==> src/rtl/fg_burst_packet_gen.sv <==
// Burst packet generator: splits a descriptor burst into MTU-sized packets,
// each emitted as a header followed by an AXI-Stream payload with a selectable byte pattern.
module fg_burst_packet_gen #(
    parameter int DEST_WIDTH      = 8,
    parameter int DATA_WIDTH      = 64,
    parameter int KEEP_WIDTH      = DATA_WIDTH / 8,
    parameter int LEN_WIDTH       = 16,
    parameter int BURST_LEN_WIDTH = 32,
    parameter int SEQ_WIDTH       = 16
) (
    input  logic                       clk,
    input  logic                       rst,

    input  logic                       input_bd_valid,
    output logic                       input_bd_ready,
    input  logic [DEST_WIDTH-1:0]      input_bd_dest,
    input  logic [BURST_LEN_WIDTH-1:0] input_bd_burst_len,
    input  logic [1:0]                 input_bd_mode,

    output logic                       output_hdr_valid,
    input  logic                       output_hdr_ready,
    output logic [DEST_WIDTH-1:0]      output_hdr_dest,
    output logic [LEN_WIDTH-1:0]       output_hdr_len,
    output logic [SEQ_WIDTH-1:0]       output_hdr_seq,
    output logic                       output_hdr_last,

    output logic [DATA_WIDTH-1:0]      output_payload_tdata,
    output logic [KEEP_WIDTH-1:0]      output_payload_tkeep,
    output logic                       output_payload_tvalid,
    input  logic                       output_payload_tready,
    output logic                       output_payload_tlast,
    output logic                       output_payload_tuser,

    output logic                       busy,

    input  logic [LEN_WIDTH-1:0]       payload_mtu,
    input  logic [7:0]                 ipg_cycles
);

    localparam logic [1:0] ST_IDLE    = 2'd0;
    localparam logic [1:0] ST_HDR     = 2'd1;
    localparam logic [1:0] ST_PAYLOAD = 2'd2;
    localparam logic [1:0] ST_GAP     = 2'd3;

    localparam int OFF_W = LEN_WIDTH + 1;

    logic [1:0]                 state;
    logic [DEST_WIDTH-1:0]      dest_r;
    logic [BURST_LEN_WIDTH-1:0] remaining;
    logic [1:0]                 mode_r;
    logic [LEN_WIDTH-1:0]       mtu_r;
    logic [7:0]                 ipg_r;
    logic [7:0]                 gap_cnt;
    logic [SEQ_WIDTH-1:0]       seq;
    logic [OFF_W-1:0]           off_r;

    logic                       bd_ready_r;
    logic                       hdr_valid_r;
    logic                       tvalid_r;
    logic                       tlast_r;
    logic [DATA_WIDTH-1:0]      tdata_r;
    logic [KEEP_WIDTH-1:0]      tkeep_r;

    logic [BURST_LEN_WIDTH-1:0] mtu_ext;
    logic                       cur_last;
    logic [LEN_WIDTH-1:0]       cur_len;
    logic [BURST_LEN_WIDTH-1:0] rem_after;

    logic [OFF_W-1:0]           beat_off;
    logic [OFF_W-1:0]           byte_idx;
    logic [DATA_WIDTH-1:0]      beat_data;
    logic [KEEP_WIDTH-1:0]      beat_keep;
    logic                       beat_last;

    // Packet length is derived from registered state only, so it stays stable through HDR and PAYLOAD.
    assign mtu_ext   = BURST_LEN_WIDTH'(mtu_r);
    assign cur_last  = (remaining <= mtu_ext);
    assign cur_len   = cur_last ? LEN_WIDTH'(remaining) : mtu_r;
    assign rem_after = remaining - BURST_LEN_WIDTH'(cur_len);

    assign beat_off  = (state == ST_HDR) ? '0 : off_r;

    always_comb begin
        beat_data = '0;
        beat_keep = '0;
        byte_idx  = '0;
        beat_last = ((beat_off + OFF_W'(KEEP_WIDTH)) >= OFF_W'(cur_len));
        for (int unsigned i = 0; i < KEEP_WIDTH; i++) begin
            byte_idx = beat_off + OFF_W'(i);
            if (byte_idx < OFF_W'(cur_len)) begin
                beat_keep[i] = 1'b1;
                case (mode_r)
                    2'd0:    beat_data[i*8 +: 8] = 8'(byte_idx);
                    2'd1:    beat_data[i*8 +: 8] = 8'h00;
                    2'd2:    beat_data[i*8 +: 8] = 8'(seq);
                    default: beat_data[i*8 +: 8] = 8'hFF;
                endcase
            end
        end
    end

    always_ff @(posedge clk or posedge rst) begin
        if (rst) begin
            state       <= ST_IDLE;
            dest_r      <= '0;
            remaining   <= '0;
            mode_r      <= '0;
            mtu_r       <= '0;
            ipg_r       <= '0;
            gap_cnt     <= '0;
            seq         <= '0;
            off_r       <= '0;
            bd_ready_r  <= 1'b0;
            hdr_valid_r <= 1'b0;
            tvalid_r    <= 1'b0;
            tlast_r     <= 1'b0;
            tdata_r     <= '0;
            tkeep_r     <= '0;
        end else begin
            case (state)
                ST_IDLE: begin
                    bd_ready_r <= 1'b1;
                    if (input_bd_valid && bd_ready_r) begin
                        dest_r    <= input_bd_dest;
                        remaining <= input_bd_burst_len;
                        mode_r    <= input_bd_mode;
                        mtu_r     <= (payload_mtu == '0) ? LEN_WIDTH'(1) : payload_mtu;
                        ipg_r     <= ipg_cycles;
                        if (input_bd_burst_len != '0) begin
                            state       <= ST_HDR;
                            hdr_valid_r <= 1'b1;
                            bd_ready_r  <= 1'b0;
                        end
                    end
                end
                ST_HDR: begin
                    if (output_hdr_ready) begin
                        state       <= ST_PAYLOAD;
                        hdr_valid_r <= 1'b0;
                        tvalid_r    <= 1'b1;
                        tdata_r     <= beat_data;
                        tkeep_r     <= beat_keep;
                        tlast_r     <= beat_last;
                        off_r       <= OFF_W'(KEEP_WIDTH);
                    end
                end
                ST_PAYLOAD: begin
                    if (output_payload_tready) begin
                        if (tlast_r) begin
                            tvalid_r  <= 1'b0;
                            tlast_r   <= 1'b0;
                            tdata_r   <= '0;
                            tkeep_r   <= '0;
                            remaining <= rem_after;
                            seq       <= seq + 1'b1;
                            if (ipg_r != '0) begin
                                state   <= ST_GAP;
                                gap_cnt <= ipg_r;
                            end else if (rem_after != '0) begin
                                state       <= ST_HDR;
                                hdr_valid_r <= 1'b1;
                            end else begin
                                state      <= ST_IDLE;
                                bd_ready_r <= 1'b1;
                            end
                        end else begin
                            tdata_r <= beat_data;
                            tkeep_r <= beat_keep;
                            tlast_r <= beat_last;
                            off_r   <= off_r + OFF_W'(KEEP_WIDTH);
                        end
                    end
                end
                default: begin
                    if (gap_cnt == 8'd1) begin
                        if (remaining != '0) begin
                            state       <= ST_HDR;
                            hdr_valid_r <= 1'b1;
                        end else begin
                            state      <= ST_IDLE;
                            bd_ready_r <= 1'b1;
                        end
                    end else begin
                        gap_cnt <= gap_cnt - 8'd1;
                    end
                end
            endcase
        end
    end

    assign input_bd_ready        = bd_ready_r;
    assign output_hdr_valid      = hdr_valid_r;
    assign output_hdr_dest       = dest_r;
    assign output_hdr_len        = cur_len;
    assign output_hdr_seq        = seq;
    assign output_hdr_last       = cur_last;
    assign output_payload_tdata  = tdata_r;
    assign output_payload_tkeep  = tkeep_r;
    assign output_payload_tvalid = tvalid_r;
    assign output_payload_tlast  = tlast_r;
    assign output_payload_tuser  = 1'b0;
    assign busy                  = (state != ST_IDLE);

endmodule

==> config.mk <==
export PLATFORM = ihp-sg13g2
export DESIGN_NAME = fg_burst_packet_gen
export DESIGN_NICKNAME = d
export VERILOG_FILES = /design/src/rtl/fg_burst_packet_gen.sv
export SDC_FILE = /design/constraint.sdc
export NUM_CORES = 1
export LEC_CHECK = 0
export BUFFER_PORTS_ARGS = -buffer_cell sg13g2_buf_2
export CORE_ASPECT_RATIO = 0.6
export CORE_MARGIN = 20
export CORE_UTILIZATION = 44
export DETAILED_ROUTE_END_ITERATION = 6
export PLACE_DENSITY = 0.67
export SLEW_MARGIN = 20
export SYNTH_ARGS = -nofsm -noshare
export SYNTH_HDL_FRONTEND = slang
export SYNTH_SLANG_ARGS = --single-unit
==> constraint.sdc <==
create_clock -name clk -period 4.5 [get_ports clk]
set_input_delay 0.45 -clock clk [delete_from_list [all_inputs] [get_ports clk]]
set_output_delay 0.45 -clock clk [all_outputs]
set_load 0.01 [all_outputs]
# Word-level counts from Yosys, hierarchy flattened
# Cells that the tools add are included.
# op_classes
muxes,85
add_sub_neg,12
reduce_logical,25
n_bitwise,2
order_cmp,10
eq_ne,17
# ops
operator,n
2-to-1 mux 64 bit,3
one-hot mux 8 bit (3 select lines),8
< comparator 17 x 16 -> 1 bit,8
one-hot mux 64 bit (2 select lines),1
2-to-1 mux 8 bit,15
2-to-1 mux 32 bit,3
nonzero test 32 bit,3
adder 17 x 3 -> 17 bit (second input constant),4
2-to-1 mux 17 bit,4
one-hot mux 32 bit (2 select lines),1
adder 17 x 2 -> 17 bit (second input constant),2
adder 17 x 4 -> 17 bit (second input constant),2
one-hot mux 17 bit (2 select lines),1
2-to-1 mux 1 bit,33
less-or-equal comparator 32 x 16 -> 1 bit,1
2-to-1 mux 16 bit,2
one-hot mux 8 bit (2 select lines),2
subtractor 32 x 16 -> 32 bit,1
!= test 2 bit (second input constant),10
adder 17 x 1 -> 17 bit (second input constant),1
greater-or-equal comparator 17 x 16 -> 1 bit,1
adder 16 x 1 -> 16 bit (second input constant),1
zero test 16 bit,1
2-to-1 mux 2 bit,7
24 further kinds,36
# word_totals
input_bits,71
register_bits,185
output_inout_bits,119
elab_cells,166

# Logic depth before layout (Yosys ltp)
# Gate-level depths: netlist of run 1.
# logic_depth
depth_word,9
ltp_mapped,22
depth_no_buf,14

# Worst setup path after synthesis of run 1
# Ideal clock, no wire load.
# synth_timing
path_kind,register to register
from,register remaining[14]
to,"register tdata_r[17], in the netlist output_payload_tdata[17]"
n_path_buf,8
path_slack_ns,2.097
synth_period_minus_slack_ns,2.403
path_stages_with_launch,23
setup_time_ns,0.125
arrival_time_ns,2.278
t_required_ns,4.375
path_cell_list,dfrbpq_1 > buf_8 > xnor2_1 > nand4_1 > buf_4 > nor3_2 > a21o_1 > buf_8 > nor2_2 > buf_8 > a21oi_2 > buf_8 > inv_8 > a22oi_1 > inv_2 > a22oi_1 > nand4_1 > buf_4 > or3_1 > buf_4 > o21ai_1 > buf_4 > o21ai_1
# synth_between
elab_chain_len,7
elab_cells_between_ends,8
cone_classes,2 x order compare; 6 x mux
# synth_rtl
item,line_no,rtl
"start, declared",49,logic [BURST_LEN_WIDTH-1:0] remaining;
"start signal, assigned",125,remaining <= input_bd_burst_len;
"start signal, assigned",154,remaining <= rem_after;
less-or-equal comparator 32 x 16 -> 1 bit (*),77,assign cur_last = (remaining <= mtu_ext);
2-to-1 mux 16 bit (*),78,assign cur_len = cur_last ? LEN_WIDTH'(remaining) : mtu_r;
named net output_hdr_len[8],23,"output logic [LEN_WIDTH-1:0] output_hdr_len,"
< comparator 17 x 16 -> 1 bit (*),90,if (byte_idx < OFF_W'(cur_len)) begin
2-to-1 mux 8 bit (*),90,
2-to-1 mux 64 bit,149,if (tlast_r) begin
2-to-1 mux 64 bit,148,if (output_payload_tready) begin
one-hot mux 64 bit (2 select lines) (*),120,case (state)
"end signal, assigned",141,tdata_r <= beat_data;
"end signal, assigned",167,tdata_r <= beat_data;
"end, declared",61,logic [DATA_WIDTH-1:0] tdata_r;
# Mark *: on every way through the listed nets, which the timed path passes. The rest lies on a longest branch. The select of a mux whose other input is x is not followed.
# A chain may end at the register's enable or synchronous reset.

# Worst setup path after layout of run 1
# layout_timing
from,register mtu_r[14]
to,"register tdata_r[19], in the netlist output_payload_tdata[19]"
# layout_between
elab_chain_len,7
elab_cells_between_ends,8
cone_classes,2 x order compare; 6 x mux
# layout_rtl
item,line_no,rtl
"start, declared",51,logic [LEN_WIDTH-1:0] mtu_r;
"start signal, assigned",127,mtu_r <= (payload_mtu == '0) ? LEN_WIDTH'(1) : payload_mtu;
less-or-equal comparator 32 x 16 -> 1 bit,77,
2-to-1 mux 16 bit (*),78,
< comparator 17 x 16 -> 1 bit (*),90,
2-to-1 mux 8 bit (*),90,
2-to-1 mux 64 bit,149,
2-to-1 mux 64 bit,148,
one-hot mux 64 bit (2 select lines) (*),120,
# Mark *: on every way between the ends. The rest lies on a longest branch, timed or not. The select of a mux whose other input is x is not followed.

==> results of run 1 <==
==> layout by cell type, fill, tap and decap left out, types with 40 or more instances in the layout <==
cell and instances:
a21oi_1 85, a22oi_1 48, buf_1 116, buf_16 49, buf_2 188, dfrbpq_1 182
inv_1 61, nand2_1 188, nand2b_1 40, nand3_1 40, nor2_1 80, o21ai_1 206
==> per-stage QoR <==
step	utilization [%]	worst slack, ns	total power, mW
finish	53.08	0.8471	8.604
global route	53.08	0.5693	9.003
CTS	53.08	0.9826	8.558
detailed placement	48.08	0.9811	6.327
global placement	48.08	1.113	6.297
floorplan	-	0.7520	5.505
==> worst max path at each step <==
| stage | from | endpoint | slack (ns) | cells past startpoint |
|---|---|---|---|---|
| after floorplan | rst | gap_cnt[0]$_DFFE_PP0P_ | 0.75 | 1 |
| after global placement | mtu_r[14]$_DFFE_PP0P_ | output_payload_tdata[12]$_DFFE_PP0P_ | 1.11 | 12 |
| after detailed placement | mtu_r[14]$_DFFE_PP0P_ | output_payload_tdata[8]$_DFFE_PP0P_ | 0.98 | 12 |
| after CTS | mtu_r[14]$_DFFE_PP0P_ | output_payload_tdata[19]$_DFFE_PP0P_ | 0.98 | 12 |
| after global routing | mtu_r[14]$_DFFE_PP0P_ | output_payload_tdata[19]$_DFFE_PP0P_ | 0.57 | 14 |
| final | mtu_r[14]$_DFFE_PP0P_ | output_payload_tdata[19]$_DFFE_PP0P_ | 0.85 | 12 |
==> final cells by class <==
| cell class | count | area share (%) |
|---|---|---|
| Timing Repair Buffer | 304 | 10.53 |
| Sequential cell | 182 | 36.86 |
| Clock inverter | 10 | 0.2251 |
| Inverter | 53 | 1.253 |
| Multi-Input combinational cell | 1027 | 41.91 |
| Tie cell | 1 | 0.03001 |
| Clock buffer | 49 | 9.190 |
==> metal layers <==
metal   wire, um  global-route usage, %  vias to the layer above
Metal4      1627                0.09231                       24
Metal1         -                      -                     5425
Metal3     27590                  19.64                      366
Metal2     24240                  21.56                     5109
Metal5       371                 0.1842                        -
==> state kept, by name (all words and copies together), names as in the netlist <==
name	flops
output_payload_tdata	64
remaining	32
output_hdr_valid	1
output_payload_tkeep	8
output_hdr_dest	8
gap_cnt	8
output_hdr_seq	16
output_payload_tlast	1
ipg_r	8
output_payload_tvalid	1
state	2
mtu_r	16
input_bd_ready	1
mode_r	2
off_r	14
==> critical path, delay by kind of cell, from the launching register on <==
| kind | cells | cell delay, ns |
|---|---|---|
| DFF | 1 | 0.23 |
| buffers and inverters | 1 | 0.19 |
| muxes | 1 | 0.33 |
| xor gates and xnor gates | 1 | 0.18 |
| AOI/OAI and AO/OA | 4 | 1.01 |
| and+or+nand+nor | 5 | 1.55 |
==> power groups by stage <==
stage	clock (mW)	sequential, mW	combinational (mW)
after CTS	2.22	3.40	2.93
final	2.22	3.41	2.98
after global placement	0	3.40	2.89
after detailed placement	0	3.41	2.91
after floorplan	0	3.31	2.19
after global routing	2.30	3.46	3.24
==> logic make-up (layout without fill, tap and decap cells) <==
logic type      count (synthesis)  count (layout)  share of synthesized area (%)
other cells                     1               1                        0.03492
simple gates                  547             547                          23.26
mux                            37              37                          3.230
xor+xnor                       55              55                          3.841
flops                         182             182                          42.89
compound gates                388             388                          18.42
buf+inv                       187             416                          8.319
==> qor.yml, run 1 <==
run_status:
  status: "complete, but fails checks"
  violations: "fanout limit"
final_layout:
  fillers: 2602
  seq_area_um2: 8916
  stdcell_area_um2: 24190
  nets: 1689
  drive_above_1_share_pct: 15.68
  antenna_cells: 0
  syn2layout_area_growth_pct: 16.35
  fin_cells: 1626
  multiInputGateArea_um2: 10140
synthesis:
  yosysMostFrequentCell: "o21ai_1"
  netlist.area_leader.share_pct: 42.89
  yosys_warnings: 1
  synth_common_cells: "o21ai_1, nand2_1, dfrbpq_1"
  synthCells: 1397
  yosys-top-cells-area: "dfrbpq_1, o21ai_1, nand2_1"
  yosys.area.top_type: "dfrbpq_1"
  synth_cell_types: 40
  syn-num-nets: 1468
  synth-seq-area-share_pct: 42.89
  synthFlopType: "dfrbpq_1"
  synth_area_um2: 20790
  synth_area_per_cell_um2: 14.88
  ys_ff_latch: 182
power:
  comb_power_share_pct: 34.6
  leakage_nw: 1488
  irDropWorstVdd_v: 0.01407
  internal_power_mw: 5.727
  power_frac_seq_pct: 39.6
  p_sw_mw: 2.876
  p_sw_share_pct: 33.42
  cellPowerDensity_nw_per_um2: 355.7
  clockPowerShare_pct: 25.8
clock_tree:
  path_clk_slew_ns: 0.02
  cts_hold_buf: 0
  cts_buffers: 49
  cts_resized: 0
  clkLatencyLatePin_ns: 0.29
  cts_buffer_depth: 3
  post-cts-setup-buffers: 0
  cts_tree: "done"
  htree_levels: 5
  root_buffer: "buf_16"
  clock_sinks: 182
route:
  vias: 10920
  routedWlPerCell_um: 33.11
  antenna_left: 0
  routed_wl_mm: 53.84
  viasPerCell: 6.718
  drc: 0
  drt-initial-drc-count: 674
  firstDrtPassIters: 4
worst_setup_path:
  crit_path_start_kind: "register"
  r2r_slack_ns: 0.85
  critPathSlowestCell: "nand4_1"
  slowest_delay_ns: 0.41
  path_class: "reg2reg"
  worstPathRequired_ns: 4.64
  r2r_start: "mtu_r[14]$_DFFE_PP0P_"
  cp_max_fo: 8
  cp-end-kind: "register"
  rr_worst_depth: 12
  crit_chain: "xnor2_1 -> nand4_1 -> nor4_2 -> nand2b_2 -> buf_1 -> a21oi_2 -> mux2_1 -> a22oi_1 -> nand4_1 -> or3_1 -> o21ai_1 -> o21ai_1"
  worst_ep_arrival_time_ns: 3.80
  rr_endpoint: "output_payload_tdata[19]$_DFFE_PP0P_"
timing:
  fmax_mhz: 273.8
  timing.hold.ws_ns: 0.2760
  setup_tns_ns: 0
  fin_crit_ns: 3.653
  setup_viol: 0
  hold_viol: 0
  fin_crit_sh_pct: 81.17
  rsz0062_at_grt: "no"
  tightest_slew_ns: 0.7152
  slew_headroom_pct: 71.48
  clock_skew_ns: 0.007990
  slew_viol_final: 0
  drv_fanout: 1
grt:
  antenna_found_initial: 0
  grt_pass1_vias: 11230
  grt_remaining_overflow: 0
  grtUsageTotal_pct: 10.34
  grt_max_degree: 17
  grt_pass1_wl_mm: 79.99
floorplan:
  die_area_um2: 66800
  initial_core_util_pct: 45.62
  fp.dieW_um: 320.6
  fp.coreArea_um2: 45560
  taps: 0
  rows: 43
  die_h_um: 208.4
  io_pins: 190
placed_design:
  io_buffer_count: 188
  routabilityCongestion: 0.5706
  dp_hpwl_mm: 43.27
  placed_cells: 1567
  placed_area_um2: 21910
worst_hold_path:
  whs_path_depth: 1
  min_path_type: "reg2reg"
  hold_path_startpoint: "output_hdr_seq[15]$_DFFE_PP0P_"
  whs_endpoint: "output_hdr_seq[15]$_DFFE_PP0P_"
flow_run:
  cap_violations: 0
Note: power is estimated with default switching activity, not from simulation.
==> run 2: changes to the inputs <==
- PLACE_DENSITY: 0.67 -> 0.69
- clock period: 4.5 -> 3.1 ns (I/O delays scaled with it)
==> qor.yml, run 2 (synthesis results as in run 1) <==
worst_setup_path:
  cp_max_fo: 8
  critPathSlowestCell: "or4_1"
  cp-end-kind: "register"
  worst_ep_arrival_time_ns: 3.15
  slowest_delay_ns: 0.32
  crit_path_start_kind: "register"
  worstPathRequired_ns: 3.26
  path_class: "reg2reg"
  path_buf_inv: 4
  path_delay_family: "simple AND/OR/NAND/NOR gates"
  crit_chain: "xnor2_1 -> nand4_1 -> or4_1 -> nor3_2 -> buf_1 -> buf_1 -> nor3_1 -> o21ai_1 -> nand3_1 -> nor4_2 -> nand4_1 -> buf_2 -> or3_1 -> o21ai_1 -> buf_1 -> o21ai_1"
grt:
  grt_pass1_wl_mm: 79.88
  grt_remaining_overflow: 0
  grt_pass1_vias: 11320
  antenna_found_initial: 0
  grt_max_degree: 17
  grtUsageTotal_pct: 10.40
floorplan:
  rows: 43
  fp.coreArea_um2: 45560
  initial_core_util_pct: 45.62
  die_h_um: 208.4
  die_area_um2: 66800
  fp.dieW_um: 320.6
  io_pins: 190
  taps: 0
clock_tree:
  cts_tree: "done"
  cts_buffer_depth: 3
  clock_sinks: 182
  path_clk_slew_ns: 0.02
  clkLatencyLatePin_ns: 0.30
  cts_buffers: 49
  root_buffer: "buf_16"
  cts_hold_buf: 0
  htree_levels: 5
run_status:
  status: "complete, but fails checks"
  violations: "fanout limit"
route:
  drc: 0
  firstDrtPassIters: 5
  routedWlPerCell_um: 32.39
  viasPerCell: 6.661
  drt-initial-drc-count: 707
  routed_wl_mm: 53.70
  antenna_left: 0
  vias: 11040
power:
  leakage_nw: 1482
  irDropWorstVdd_v: 0.01485
  cellPowerDensity_nw_per_um2: 512.6
timing:
  rsz0062_at_grt: "no"
  fmax_mhz: 333.5
  setup_viol: 0
  drv_fanout: 1
  slew_viol_final: 0
  fin_crit_ns: 2.998
  setup_tns_ns: 0
  fin_crit_sh_pct: 96.72
  hold_viol: 0
  finalWorstSetupSlack_ns: 0.1016
  clock_skew_ns: 0.01252
  tightest_slew_ns: 0.7742
  slew_headroom_pct: 69.12
final_layout:
  mostFrequentLayoutCells: "o21ai_1, buf_2, nand2_1"
  antenna_cells: 0
  final_common_cell: "o21ai_1"
  nets: 1721
  largest_reg_flops: 64
  fillers: 2551
  syn2layout_area_growth_pct: 17.63
  drive_above_1_share_pct: 16.16
placed_design:
  routabilityCongestion: 0.5833
  pre_cts_ws_ns: 0.1012
  dp_hpwl_mm: 43.03
  io_buffer_count: 188
worst_hold_path:
  min_path_type: "in2reg"
flow_run:
  cap_violations: 0
## run 2: what timing repair did
action                     4_1_cts  5_1_grt
resized for setup                0        5
setup buffers                    0        2
setup endpoints to repair        0       56
## run 2: per-stage QoR
| stage | cells | total power [mW] | hold slack (ns) | area (um^2) | util [%] |
|---|---|---|---|---|---|
| after floorplan | 1397 | 7.970 | 0.2696 | 20790 | - |
| after global placement | 1597 | 9.160 | 0.2685 | 22140 | 48.59 |
| after detailed placement | 1597 | 9.220 | 0.2747 | 22140 | 48.59 |
| after CTS | 1656 | 12.47 | 0.1446 | 24420 | 53.59 |
| after global routing | 1658 | 13.14 | 0.1613 | 24450 | 53.67 |
| final | 1658 | 12.53 | 0.1880 | 24450 | 53.67 |
## run 2: final timing paths
| kind | start | to | slack (ns) | cells after the start |
|---|---|---|---|---|
| min in group asynchronous | rst | gap_cnt[3]$_DFFE_PP0P_ | 0.34 | 2 |
| max in group asynchronous | rst | output_payload_tdata[59]$_DFFE_PP0P_ | 1.89 | 6 |
| max reg2reg | mtu_r[9]$_DFFE_PP0P_ | output_payload_tdata[12]$_DFFE_PP0P_ | 0.10 | 16 |
| min | payload_mtu[12] | mtu_r[12]$_DFFE_PP0P_ | 0.19 | 3 |
| max | mtu_r[9]$_DFFE_PP0P_ | output_payload_tdata[12]$_DFFE_PP0P_ | 0.10 | 16 |
| min reg2reg | output_hdr_seq[15]$_DFFE_PP0P_ | output_hdr_seq[15]$_DFFE_PP0P_ | 0.27 | 1 |
## run 2: layout make-up
type                       count  area, um^2  area share, %
multi-input combinational   1027       10150          41.52
sequential                   182        8916          36.46
timing repair buffer         336        2796          11.43
clock buffer                  49        2223          9.090
inverter                      53       304.8          1.247
clock inverter                10       54.43         0.2226
tie                            1       7.258        0.02968
## run 2: power breakdown
group	internal (mW)	switching, mW
logic	1.64	2.73
registers	4.42	0.539
clock network	2.30	0.903
## run 2: worst min-delay path: stages
cell and delay, ns:
buf_2 0.06, nand2_1 0.03, o21ai_1 0.04
## run 2: metal layers
metal | vias to the layer above | track usage [%] | wire length (um)
Metal5 | - | 0.2404 | 441
Metal2 | 5178 | 21.97 | 24420
Metal4 | 34 | 0.06594 | 1491
Metal3 | 339 | 19.49 | 27350
Metal1 | 5493 | - | -
==> run 3: changes to the inputs <==
- clock period: 3.1 -> 2.5 ns (I/O delays scaled with it)
==> qor.yml, run 3 (synthesis results as in run 1) <==
final_layout:
  stdcell_area_um2: 26230
  antenna_cells: 0
  drive_above_1_share_pct: 20.17
  syn2layout_area_growth_pct: 26.18
  largest_reg_flops: 64
  final_common_cell: "buf_1"
  final_core_util_pct: 57.57
  mostFrequentLayoutCells: "buf_1, buf_2, o21ai_1"
  fillers: 2463
  nets: 1868
clock_tree:
  path_clk_slew_ns: 0.02
  root_buffer: "buf_16"
  cts_hold_buf: 0
  cts_buffers: 49
  cts_tree: "done"
  htree_levels: 5
  cts_buffer_depth: 3
  clkLatencyLatePin_ns: 0.29
  clock_sinks: 182
timing:
  clock_skew_ns: 0.009046
  rsz0062_at_grt: "yes"
  tightest_slew_ns: 0.7286
  setup_viol: 58
  fmax_mhz: 379.4
  fin_crit_sh_pct: 105.4
  hold_viol: 0
  drv_fanout: 1
  fin_crit_ns: 2.635
  finalWorstSetupSlack_ns: -0.1355
  slew_headroom_pct: 70.94
  slew_viol_final: 0
  timing.hold.ws_ns: 0.1288
  setup_tns_ns: -2.502
floorplan:
  rows: 43
  initial_core_util_pct: 45.62
  io_pins: 190
  taps: 0
  die_h_um: 208.4
  die_area_um2: 66800
  fp.dieW_um: 320.6
  fp.coreArea_um2: 45560
worst_setup_path:
  worstPathRequired_ns: 2.65
  crit_path_start_kind: "register"
  path_buf_inv: 7
  slowest_delay_ns: 0.19
  path_class: "reg2reg"
  path_delay_family: "compound AO/OA/AOI/OAI gates"
  crit_chain: "nand2b_2 -> buf_8 -> o21ai_1 -> and4_1 -> a221oi_1 -> buf_2 -> buf_2 -> nand2b_2 -> buf_8 -> buf_1 -> a22oi_1 -> a21oi_2 -> a21oi_2 -> nand4_1 -> buf_2 -> or3_1 -> o21ai_1 -> buf_8 -> o21ai_1"
  cp-end-kind: "register"
  worst_ep_arrival_time_ns: 2.78
  critPathSlowestCell: "and4_1"
  cp_max_fo: 8
power:
  cellPowerDensity_nw_per_um2: 621.9
  irDropWorstVdd_v: 0.01167
  leakage_nw: 1396
  power_mw: 16.31
grt:
  grt_max_degree: 17
  grtUsageTotal_pct: 10.69
  grt_pass1_wl_mm: 82.97
  antenna_found_initial: 0
  grt_remaining_overflow: 0
  grt_pass1_vias: 11870
route:
  drt-initial-drc-count: 644
  drc: 0
  dr.max_layer_used: "Metal5"
  routedWlPerCell_um: 31.01
  antenna_left: 0
  viasPerCell: 6.447
  vias: 11640
  routed_wl_mm: 55.98
  route.metal4.wl_mm: 1.598
  wl_metal3_mm: 28.24
  firstDrtPassIters: 4
  metal2_length_mm: 26.01
worst_hold_path:
  min_path_type: "in2reg"
placed_design:
  dp_hpwl_mm: 44.67
  placed_area_um2: 23160
  routabilityCongestion: 0.5664
  io_buffer_count: 188
run_status:
  status: "complete, but fails checks"
  violations: "fanout limit, setup timing"
flow_run:
  cap_violations: 0
run 3: cell types whose count changed in the layout (fill, tap and decap cells not counted), moves of 10 or more:
cell     before  now
buf_1       139  233
buf_2       197  220
buf_8         0   21
nand2_1     188  178
nand2_2       1   11
run 3: final timing paths:
kind	from	to	slack [ns]	depth (start not counted)
worst max-delay path	mtu_r[4]$_DFFE_PP0P_	output_payload_tdata[12]$_DFFE_PP0P_	-0.14	19
worst min-delay path	payload_mtu[12]	mtu_r[12]$_DFFE_PP0P_	0.13	3
worst max register to register	mtu_r[4]$_DFFE_PP0P_	output_payload_tdata[12]$_DFFE_PP0P_	-0.14	19
worst min register to register	output_hdr_seq[15]$_DFFE_PP0P_	output_hdr_seq[15]$_DFFE_PP0P_	0.28	1
max in group asynchronous	rst	remaining[7]$_DFFE_PP0P_	1.44	5
min in group asynchronous	rst	output_hdr_seq[13]$_DFFE_PP0P_	0.39	3
run 3: final cells by class:
type                    instances  area, um^2  area share (%)
clock buffers                  49        2223           8.474
multi-input cells            1027       10340           39.42
flip-flops and latches        182        8918           34.00
repair buffers                483        4375           16.68
tie cells                       1       7.258         0.02767
clock inverters                10       54.43          0.2075
inverters                      53       312.1           1.190
run 3: metrics by stage:
step                setup WS (ns)  cells
floorplan                 0.09712   1397
global placement         -0.04659   1712
detailed placement        -0.1999   1712
CTS                     -0.008583   1787
global route              -0.2717   1805
finish                    -0.1355   1805
run 3: worst min-delay path, stage by stage:
cell and delay [ns]:
buf_2 0.06, nand2_1 0.03, o21ai_1 0.04
run 3: what timing repair did:
| action | in CTS | in global routing |
|---|---|---|
| gates cloned | 0 | 0 |
| setup endpoints to repair | 82 | 90 |
| gates resized for setup | 16 | 67 |
| pin swaps | 28 | 52 |
| setup buffers | 16 | 21 |
run 3: metal layers:
| layer | vias to the layer above | GRT usage, % |
|---|---|---|
| Metal5 | - | 0.06650 |
| Metal4 | 12 | 0.07912 |
| Metal3 | 353 | 19.86 |
| Metal2 | 5471 | 23.02 |
| Metal1 | 5800 | - |
run 3: power by group:
group	switching (mW)	internal, mW	total, mW
Clock	1.14	2.85	3.99
Combinational	3.75	2.55	6.30
Sequential	0.538	5.49	6.02
Total	5.43	10.9	16.3
